[config.mk]
export PLATFORM = ihp-sg13g2
export DESIGN_NAME = rf_write_arbiter
export DESIGN_NICKNAME = d
export VERILOG_FILES = /design/src/rtl/rf_pkg.sv /design/src/rtl/rf_src_aging.sv /design/src/rtl/rf_write_arbiter.sv
export SDC_FILE = /design/constraint.sdc
export NUM_CORES = 1
export LEC_CHECK = 0
export CAP_MARGIN = 10
export CORE_MARGIN = 22
export CORE_UTILIZATION = 45
export DETAILED_ROUTE_END_ITERATION = 8
export DONT_BUFFER_PORTS = 1
export SETUP_SLACK_MARGIN = 0.05
export SYNTH_ARGS = -nofsm -noshare
export SYNTH_HDL_FRONTEND = slang
export SYNTH_HIERARCHICAL = 1
export SYNTH_SLANG_ARGS = --single-unit
export TNS_END_PERCENT = 5
[constraint.sdc]
create_clock -name clock -period 1.7 [get_ports clock]
set_input_delay 0.255 -clock clock [delete_from_list [all_inputs] [get_ports clock]]
set_output_delay 0.255 -clock clock [all_outputs]
set_load 0.05 [all_outputs]
[src/rtl/rf_pkg.sv]
// Shared encodings and default widths for the register-file writeback path.
package rf_pkg;

   localparam int ADDR_W       = 5;
   localparam int DATA_W       = 32;
   localparam int STARVE_LIMIT = 4;
   localparam int CNT_W        = 4;

   localparam logic [4:0] REG_RA = 5'd31;

   typedef enum logic [1:0] {
      SRC_NONE = 2'd0,
      SRC_ALU  = 2'd1,
      SRC_MEM  = 2'd2,
      SRC_LINK = 2'd3
   } src_e;

endpackage

[src/rtl/rf_src_aging.sv]
// Per-source wait counter: counts cycles a request sits un-granted, saturating at the limit.
module rf_src_aging #(
   parameter int STARVE_LIMIT = 4
) (
   input  logic       clock,
   input  logic       reset,
   input  logic       valid,
   input  logic       ready,
   output logic       starved,
   output logic [3:0] wait_cnt
);
   import rf_pkg::*;

   localparam logic [CNT_W-1:0] LIMIT = CNT_W'(STARVE_LIMIT);

   logic [CNT_W-1:0] wait_cnt_q;
   logic [CNT_W-1:0] wait_cnt_d;

   always_comb begin
      wait_cnt_d = wait_cnt_q;
      if (reset || !valid || ready) begin
         wait_cnt_d = '0;
      end else if (wait_cnt_q != LIMIT) begin
         wait_cnt_d = wait_cnt_q + 1'b1;
      end
   end

   always_ff @(posedge clock) begin
      wait_cnt_q <= wait_cnt_d;
   end

   assign starved  = (wait_cnt_q == LIMIT);
   assign wait_cnt = wait_cnt_q;

endmodule

[src/rtl/rf_write_arbiter.sv]
// Arbitrates the single regfile write port between LINK, MEM and ALU writeback sources,
// with aging so a waiting source is eventually promoted; also reports rs/rt write hazards.
module rf_write_arbiter #(
   parameter int DATA_W       = rf_pkg::DATA_W,
   parameter int ADDR_W       = rf_pkg::ADDR_W,
   parameter int STARVE_LIMIT = rf_pkg::STARVE_LIMIT
) (
   input  logic              clock,
   input  logic              reset,
   input  logic              link_valid,
   output logic              link_ready,
   input  logic [ADDR_W-1:0] link_addr,
   input  logic [DATA_W-1:0] link_data,
   input  logic              mem_valid,
   output logic              mem_ready,
   input  logic [ADDR_W-1:0] mem_addr,
   input  logic [DATA_W-1:0] mem_data,
   input  logic              alu_valid,
   output logic              alu_ready,
   input  logic [ADDR_W-1:0] alu_addr,
   input  logic [DATA_W-1:0] alu_data,
   output logic              rf_wr_en,
   output logic [ADDR_W-1:0] rf_wr_addr,
   output logic [DATA_W-1:0] rf_wr_data,
   input  logic [ADDR_W-1:0] rs_addr,
   input  logic [ADDR_W-1:0] rt_addr,
   output logic              rs_busy,
   output logic              rt_busy,
   output logic [1:0]        grant_src,
   output logic              starve_evt
);
   import rf_pkg::*;

   logic       link_starved, mem_starved, alu_starved;
   logic [3:0] link_wait, mem_wait, alu_wait;
   logic       link_st_v, mem_st_v, alu_st_v;

   src_e              fixed_win, starve_win, win;
   logic [ADDR_W-1:0] win_addr;
   logic [DATA_W-1:0] win_data;
   logic              evt;

   logic              rf_wr_en_q, rf_wr_en_d;
   logic [ADDR_W-1:0] rf_wr_addr_q, rf_wr_addr_d;
   logic [DATA_W-1:0] rf_wr_data_q, rf_wr_data_d;
   src_e              grant_src_q, grant_src_d;
   logic              starve_evt_q, starve_evt_d;

   rf_src_aging #(.STARVE_LIMIT(STARVE_LIMIT)) u_age_link (
      .clock(clock), .reset(reset), .valid(link_valid), .ready(link_ready),
      .starved(link_starved), .wait_cnt(link_wait)
   );
   rf_src_aging #(.STARVE_LIMIT(STARVE_LIMIT)) u_age_mem (
      .clock(clock), .reset(reset), .valid(mem_valid), .ready(mem_ready),
      .starved(mem_starved), .wait_cnt(mem_wait)
   );
   rf_src_aging #(.STARVE_LIMIT(STARVE_LIMIT)) u_age_alu (
      .clock(clock), .reset(reset), .valid(alu_valid), .ready(alu_ready),
      .starved(alu_starved), .wait_cnt(alu_wait)
   );

   // A saturated counter only counts as starved while its request is still up.
   assign link_st_v = link_starved & link_valid;
   assign mem_st_v  = mem_starved & mem_valid;
   assign alu_st_v  = alu_starved & alu_valid;

   always_comb begin
      fixed_win = SRC_NONE;
      if (link_valid)     fixed_win = SRC_LINK;
      else if (mem_valid) fixed_win = SRC_MEM;
      else if (alu_valid) fixed_win = SRC_ALU;

      starve_win = SRC_NONE;
      if (link_st_v)     starve_win = SRC_LINK;
      else if (mem_st_v) starve_win = SRC_MEM;
      else if (alu_st_v) starve_win = SRC_ALU;

      win = (starve_win != SRC_NONE) ? starve_win : fixed_win;
      if (reset) win = SRC_NONE;

      evt = !reset && (starve_win != SRC_NONE) && (starve_win != fixed_win);

      win_addr = alu_addr;
      win_data = alu_data;
      case (win)
         SRC_LINK: begin win_addr = link_addr; win_data = link_data; end
         SRC_MEM:  begin win_addr = mem_addr;  win_data = mem_data;  end
         default:  begin win_addr = alu_addr;  win_data = alu_data;  end
      endcase
   end

   assign link_ready = (win == SRC_LINK);
   assign mem_ready  = (win == SRC_MEM);
   assign alu_ready  = (win == SRC_ALU);

   always_comb begin
      rf_wr_en_d   = (win != SRC_NONE) && (win_addr != '0);
      rf_wr_addr_d = (win != SRC_NONE) ? win_addr : rf_wr_addr_q;
      rf_wr_data_d = (win != SRC_NONE) ? win_data : rf_wr_data_q;
      grant_src_d  = win;
      starve_evt_d = evt;
      if (reset) begin
         rf_wr_en_d   = 1'b0;
         rf_wr_addr_d = '0;
         rf_wr_data_d = '0;
         grant_src_d  = SRC_NONE;
         starve_evt_d = 1'b0;
      end
   end

   always_ff @(posedge clock) begin
      rf_wr_en_q   <= rf_wr_en_d;
      rf_wr_addr_q <= rf_wr_addr_d;
      rf_wr_data_q <= rf_wr_data_d;
      grant_src_q  <= grant_src_d;
      starve_evt_q <= starve_evt_d;
   end

   // Masking with reset kills a grant already in the output register before the
   // regfile samples it on the negedge, so a mid-operation reset issues no write.
   assign rf_wr_en   = rf_wr_en_q & ~reset;
   assign rf_wr_addr = reset ? '0 : rf_wr_addr_q;
   assign rf_wr_data = reset ? '0 : rf_wr_data_q;
   assign grant_src  = reset ? 2'd0 : grant_src_q;
   assign starve_evt = starve_evt_q & ~reset;

   assign rs_busy = (rs_addr != '0) &&
                    ((link_valid && link_addr == rs_addr) ||
                     (mem_valid  && mem_addr  == rs_addr) ||
                     (alu_valid  && alu_addr  == rs_addr) ||
                     (rf_wr_en   && rf_wr_addr == rs_addr));
   assign rt_busy = (rt_addr != '0) &&
                    ((link_valid && link_addr == rt_addr) ||
                     (mem_valid  && mem_addr  == rt_addr) ||
                     (alu_valid  && alu_addr  == rt_addr) ||
                     (rf_wr_en   && rf_wr_addr == rt_addr));

endmodule

==> results of run 1 <==
## final timing paths
| kind | from | cells after the start | slack [ps] | to |
|---|---|---|---|---|
| worst max register to register | u_age_link/wait_cnt[2]$_SDFFE_PP0P_ | 9 | 110 | rf_wr_data_q[27]$_SDFFE_PP0P_ |
| worst max-delay path | u_age_link/wait_cnt[2]$_SDFFE_PP0P_ | 9 | 110 | rf_wr_data_q[27]$_SDFFE_PP0P_ |
| worst min register to register | u_age_alu/wait_cnt[0]$_SDFFE_PP0P_ | 1 | 300 | u_age_alu/wait_cnt[0]$_SDFFE_PP0P_ |
| worst min-delay path | reset | 1 | 90 | starve_evt_q$_SDFF_PP0_ |
## power groups by stage
stage	logic [W]	clock network, W	registers [W]
floorplan	0.000490	0	0.00183
global placement	0.000513	0	0.00184
detailed placement	0.000518	0	0.00184
CTS	0.000525	0.000477	0.00182
global route	0.000564	0.000521	0.00182
finish	0.000531	0.000453	0.00182
## metal layers
layer   share of wire [%]  global-route usage, %  vias up  wire length, µm
Metal2                 48                   16.0     1076             7190
Metal1                  -                      -     1372                -
Metal4                1.4                      0        3              215
Metal3                 50                   12.6       29             7470
Metal5               0.10                      0        -               15
## placed cells by master (no fill, tap or decap), types with 11 or more instances in the layout
cell type  synthesis  routed
mux2_1            12      12
dfrbpq_1          53      51
nor2b_1           43      41
xor2_1            33      33
tiehi              4      53
xnor2_1           14      14
nor2_1            18      15
buf_4              2      14
nand3_1           13      13
and2_1            32      31
mux4_1            31      31
a21oi_1           11      11
buf_1             21      23
## what timing repair did
item / 4_1_cts / 5_1_grt
pin swaps: 2 / 6
setup buffers: 1 / 10
gates resized for setup: 7 / 16
endpoints found under the setup margin: 3 / 32
## sequential cells by signal (all words and copies together), names as in the netlist
register,flops
rf_wr_en_q,1
rf_wr_addr_q,5
rf_wr_data_q,32
u_age_alu/wait_cnt,4
u_age_mem/wait_cnt,4
grant_src_q,2
u_age_link/wait_cnt,4
starve_evt_q,1
## worst reg2reg max path: cells and delay by family (launching register included)
| kind | cells | stage delay [ps] |
|---|---|---|
| buffers and inverters | 4 | 560 |
| and+or+nand+nor | 3 | 270 |
| muxes | 1 | 250 |
| DFF | 1 | 200 |
| AOI/OAI and AO/OA | 1 | 190 |
## layout make-up
| class | count | area share, % |
|---|---|---|
| Timing Repair Buffer | 42 | 5.80 |
| Tie cell | 53 | 5.26 |
| Clock inverter | 3 | 0.223 |
| Multi-Input combinational cell | 257 | 50.7 |
| Sequential cell | 53 | 35.5 |
| Inverter | 7 | 0.645 |
| Clock buffer | 9 | 1.79 |
## through the flow
stage          instance area (µm²)  instances  worst slack (ps)
4_1_cts                       7190        414              1.55
6_report                      7320        424               113
5_1_grt                       7320        424             -12.3
3_5_place_dp                  7010        401              72.4
3_3_place_gp                  7010        401               140
2_1_floorplan                 7060        399              59.8
## kinds of logic (layout without fill, tap and decap cells)
group / count (synthesis) / after routing
AND/OR/NAND/NOR: 146 / 146
flip-flops: 53 / 53
XOR/XNOR: 47 / 47
multiplexers: 43 / 43
buffers and inverters: 36 / 61
AO/OA/AOI/OAI: 21 / 21
other: 4 / 53
==> results.yml, run 1 <==
sta:
  fin_crit_ps: 1590
  fmax_mhz: 630
  drv_fanout: 0
  tightest_slew_ps: 505
  finalHoldViolCount: 0
  clock_skew_ps: 2.90
  slew_headroom_pct: 79.9
  rsz0062_at_grt: "true"
  finalSetupTns_ps: 0
  whs_ps: 91.6
  drv_slew: 0
  fin_crit_sh_pct: 93.4
  finalSetupViolations: 0
cts:
  cts_hold_buf: 0
  htree_levels: 3
  cts_tree: "built"
  cts_buffers: 9
  worstSkewPairLatency_ps: 230
  cts.path.max_buffers: 2
  clk_pin_slew_ps: 50
  clock_sinks: 53
  cts_root_buffer: "buf_4"
grt:
  grt_max_degree: 51
  grt.total_usage_pct: 7.06
  grt_overflow: 0
  grt_pass1_wl_mm: 21.3
  grt_pass1_vias: 2674
  grt_antenna_before_repair: 0
detailed_routing:
  wl_mm: 14.9
  routed_via_density: 5.85
  dr_total_vias: 2480
  drt_first_pass_iters: 4
  antenna_left: 0
  wl_per_cell_um: 35.1
  drc: 0
  drt_iter0_drc: 80
synth:
  synth_top_area_cell: "dfrbpq_1"
  yosys.area_share.simple_pct: 20.7
  ys_ff_latch: 53
  syn_area_per_cell_um2: 19.2
  synthFlopType: "dfrbpq_1"
  synth_comb_area_leader: "multiplexers"
  synth_xor_area_share_pct: 10.2
  synthTopCellsByCount: "53 x dfrbpq_1, 43 x nor2b_1, 33 x xor2_1"
  yosysWarnings: 6
  ys_top_cells_by_area: "dfrbpq_1 39%, mux4_1 18%, xor2_1 7.1%"
  synth_area_um2: 6700
  synth_cell_types: 31
  yosysTopAreaCellShare_pct: 38.7
  synth_compound_area_share_pct: 3.27
  synth_most_common_cell: "dfrbpq_1"
  synth_seq_area_share_pct: 38.7
  syn_inst: 350
  synthMuxAreaShare_pct: 20.9
die:
  rows: 32
  core_um2: 14700
  io_pins: 172
  die_h_um: 166
  tap-cell-count: 0
  start_util_pct: 45.5
  die_w_um: 166
  dieArea_um2: 27600
final_layout:
  regArea_um2: 2600
  post-route-util_pct: 49.6
  fillCellCount: 858
  drive_gt1_share_pct: 12.3
  n_antenna_cell: 0
  area_growth_pct: 9.12
  nets: 549
  multiInputGateArea_um2: 3710
critical_path:
  slowest_delay_ps: 250
  critPathRequiredTime_ps: 1820
  path_class: "reg2reg"
  cpMaxStageDelayCell: "mux4_1"
  cp_max_fo: 8
  critical_path_buf_inv_count: 4
  crit_family: "buffers and inverters"
  crit_arrival_ps: 1700
  crit_path_start_kind: "flip-flop"
  crit_chain: "inv_2 > nor4_2 > buf_1 > nor2b_2 > a221oi_1 > buf_2 > buf_4 > mux4_1 > and2_1"
  endpoint_kind: "flip-flop"
run_status:
  status: "finished, final reports clean"
place:
  gp_congestion: 0.642
  port_buffers: 0
  dpl.hpwl_mm: 12.5
power_and_ir_drop:
  power_density_nw_per_um2: 383
  pwr-share-seq_pct: 64.9
  switching_share_pct: 19.4
  power.total_w: 0.00280
  power.leakage_nw: 497
  p_sw_w: 0.000545
  p_int_w: 0.00226
  ir_worst_vdd_uv: 3610
  power.share.clock_pct: 16.2
  combPwrFrac_pct: 19.0
worst_hold_path:
  hold_path.class: "in2reg"
job:
  cap_violations: 0
Note: power is estimated with default switching activity, not from simulation.
==> run 2, diff against run 1 <==
--- a/config.mk
+++ b/config.mk
@@ -5,6 +5,7 @@
 export SDC_FILE = /design/constraint.sdc
 export NUM_CORES = 1
 export LEC_CHECK = 0
+export ABC_AREA = 1
 export CAP_MARGIN = 10
 export CORE_MARGIN = 22
 export CORE_UTILIZATION = 45
==> run 2 against run 1 <==
Effect of this change:
- register-to-register slack improved by 40 ps
- first-iteration DRC count rose by 130%
- total power rose by 2.7%
- synthesized cell count rose by 36%
- die area fell by 0.66%
- wire length rose by 16%
- largest cell class unchanged
- critical path depth rose by 2
- critical endpoint is now link_ready
- via count rose by 42%
- sequential cell count did not move
- design area rose by 2.5%
- setup slack improved by 10 ps
- clock-buffer cell count did not move
- critical path type is now reg2out
==> results.yml, run 2 <==
sta:
  slew_headroom_pct: 80.6
  tightest_slew_ps: 487
  fin_crit_ps: 1580
  drv_slew: 0
  finalHoldViolCount: 0
  fin_ws_ps: 123
  fin_crit_sh_pct: 92.8
  fmax_mhz: 634
  rsz0062_at_grt: "true"
  finalSetupViolations: 0
  drv_fanout: 0
  finalSetupTns_ps: 0
  clock_skew_ps: 6.13
grt:
  grt_pass1_wl_mm: 24.8
  grt_antenna_before_repair: 0
  grt_max_degree: 27
  grt_overflow: 0
  grt.total_usage_pct: 8.29
  grt_pass1_vias: 3476
synth:
  synth_most_common_cell: "nand2_1"
  ys_top_cells_by_area: "dfrbpq_1 39%, a22oi_1 7.2%, nand2_1 6.0%"
  yosysWarnings: 6
  synthFlopType: "dfrbpq_1"
  synth_top_area_cell: "dfrbpq_1"
  syn_area_per_cell_um2: 13.9
  synth_compound_area_share_pct: 21.4
  synth_cell_types: 31
  ys_ff_latch: 53
  synth_xor_area_share_pct: 4.37
  synthMuxAreaShare_pct: 0
  syn_inst: 477
  synthTopCellsByCount: "55 x nand2_1, 54 x inv_1, 53 x dfrbpq_1"
  synth_area_um2: 6640
  yosysTopAreaCellShare_pct: 39.1
  synth_seq_area_share_pct: 39.1
  synth_comb_area_leader: "simple AND/OR/NAND/NOR gates"
  yosys.area_share.simple_pct: 24.4
final_layout:
  drive_gt1_share_pct: 16.0
  largest_register: "rf_wr_data_q"
  nets: 708
  area_growth_pct: 12.9
  fin_area_um2: 7500
  largest_registers: "rf_wr_data_q (32), rf_wr_addr_q (5)"
  n_antenna_cell: 0
  post-route-util_pct: 52.9
  largest_reg_flops: 32
  final_cell_mix: "54 x inv_1, 54 x nand2_1, 53 x tiehi, 48 x dfrbpq_1, 46 x buf_1"
detailed_routing:
  antenna_left: 0
  wl_metal4_um: 576
  routed_via_density: 6.04
  wl_mm: 17.3
  wl_metal3_mm: 7.47
  drt_iter0_drc: 184
  wl_metal2_mm: 9.23
  wl_per_cell_um: 29.6
  drt_first_pass_iters: 4
  dr_total_vias: 3519
  drc: 0
power_and_ir_drop:
  p_int_w: 0.00220
  power.share.clock_pct: 16.4
  power.leakage_nw: 440
  power_density_nw_per_um2: 384
  p_sw_w: 0.000677
  pwr-share-seq_pct: 64.0
  power.total_w: 0.00288
  ir_worst_vdd_uv: 6750
  combPwrFrac_pct: 19.7
  switching_share_pct: 23.5
place:
  dpl_worst_slack_ps: 101
  post_dp_cell_area_um2: 7160
  gp_congestion: 0.586
  port_buffers: 0
  dpl.hpwl_mm: 14.4
die:
  dieArea_um2: 27400
  die_w_um: 166
  rows: 31
  die_h_um: 166
  core_um2: 14200
  tap-cell-count: 0
  io_pins: 172
  start_util_pct: 46.9
critical_path:
  critPathRequiredTime_ps: 1440
  crit_arrival_ps: 1320
  path_class: "reg2out"
  endpoint_kind: "output pin"
  crit_path_start_kind: "flip-flop"
  cp_max_fo: 8
cts:
  worstSkewPairLatency_ps: 240
  clk_pin_slew_ps: 50
  clock_sinks: 53
  cts_buffers: 9
  cts_root_buffer: "buf_4"
  cts_tree: "built"
  cts.path.max_buffers: 2
  htree_levels: 3
worst_hold_path:
  hold_path.class: "in2reg"
job:
  cap_violations: 0
run_status:
  status: "finished, final reports clean"
## run 2: cell families after synthesis
kind of cell,Yosys count
AOI/OAI and AO/OA,135
and+or+nand+nor,179
xor gates and xnor gates,20
DFF,53
other,4
buffers and inverters,86
## run 2: area by class of cell
| class | count | area [µm²] |
|---|---|---|
| fillers | 879 | 6670 |
| tie cells | 53 | 385 |
| clock buffers | 9 | 131 |
| multi-input cells | 334 | 3340 |
| inverters | 64 | 379 |
| clock inverters | 3 | 16.3 |
| flip-flops and latches | 53 | 2610 |
| repair buffers | 67 | 642 |
## run 2: final timing paths
path	from	to	slack [ps]	cells past startpoint
worst max-delay path	u_age_link/wait_cnt[1]$_SDFFE_PP0P_	link_ready	120	11
worst min-delay path	reset	starve_evt_q$_SDFF_PP0_	100	1
worst max register to register	u_age_link/wait_cnt[1]$_SDFFE_PP0P_	rf_wr_en_q$_SDFF_PP0_	150	15
worst min register to register	u_age_alu/wait_cnt[0]$_SDFFE_PP0P_	u_age_alu/wait_cnt[0]$_SDFFE_PP0P_	270	1
## run 2: metal layers
layer	vias up	track usage [%]	share of wire [%]
Metal1	1810	-	-
Metal2	1617	21.4	53
Metal3	92	12.7	43
Metal4	0	0.0849	3.3
Metal5	-	0	0
## run 2: what timing repair did
| action | 4_1_cts | 5_1_grt |
|---|---|---|
| gates resized for setup | 10 | 10 |
| pin swaps | 3 | 8 |
| cloned | 0 | 0 |
| setup buffers | 8 | 9 |
| hold buffers | 0 | 0 |
| setup endpoints to repair | 3 | 39 |
## run 2: power by group through the flow
stage                     Sequential [W]  Combinational, W  Clock, W
after floorplan                  0.00186          0.000453         0
after global placement           0.00186          0.000533         0
after detailed placement         0.00186          0.000547         0
after CTS                        0.00184          0.000557  0.000489
after global routing             0.00184          0.000620  0.000534
final                            0.00184          0.000566  0.000471
## run 2: through the flow
stage	hold WS [ps]	cells
5_1_grt	114	583
6_report	102	583
4_1_cts	120	574
3_3_place_gp	290	554
2_1_floorplan	278	526
3_5_place_dp	295	554
## run 2: worst max-delay path, stage by stage (launching register included)
cell and delay [ps]:
dfrbpq_1 220, nor2_2 80, nand3_1 110, inv_1 60, nand2_2 70, nand2_2 60, inv_2 50, a21oi_2 120
nand2_2 100, inv_4 60, buf_8 90, buf_8 80
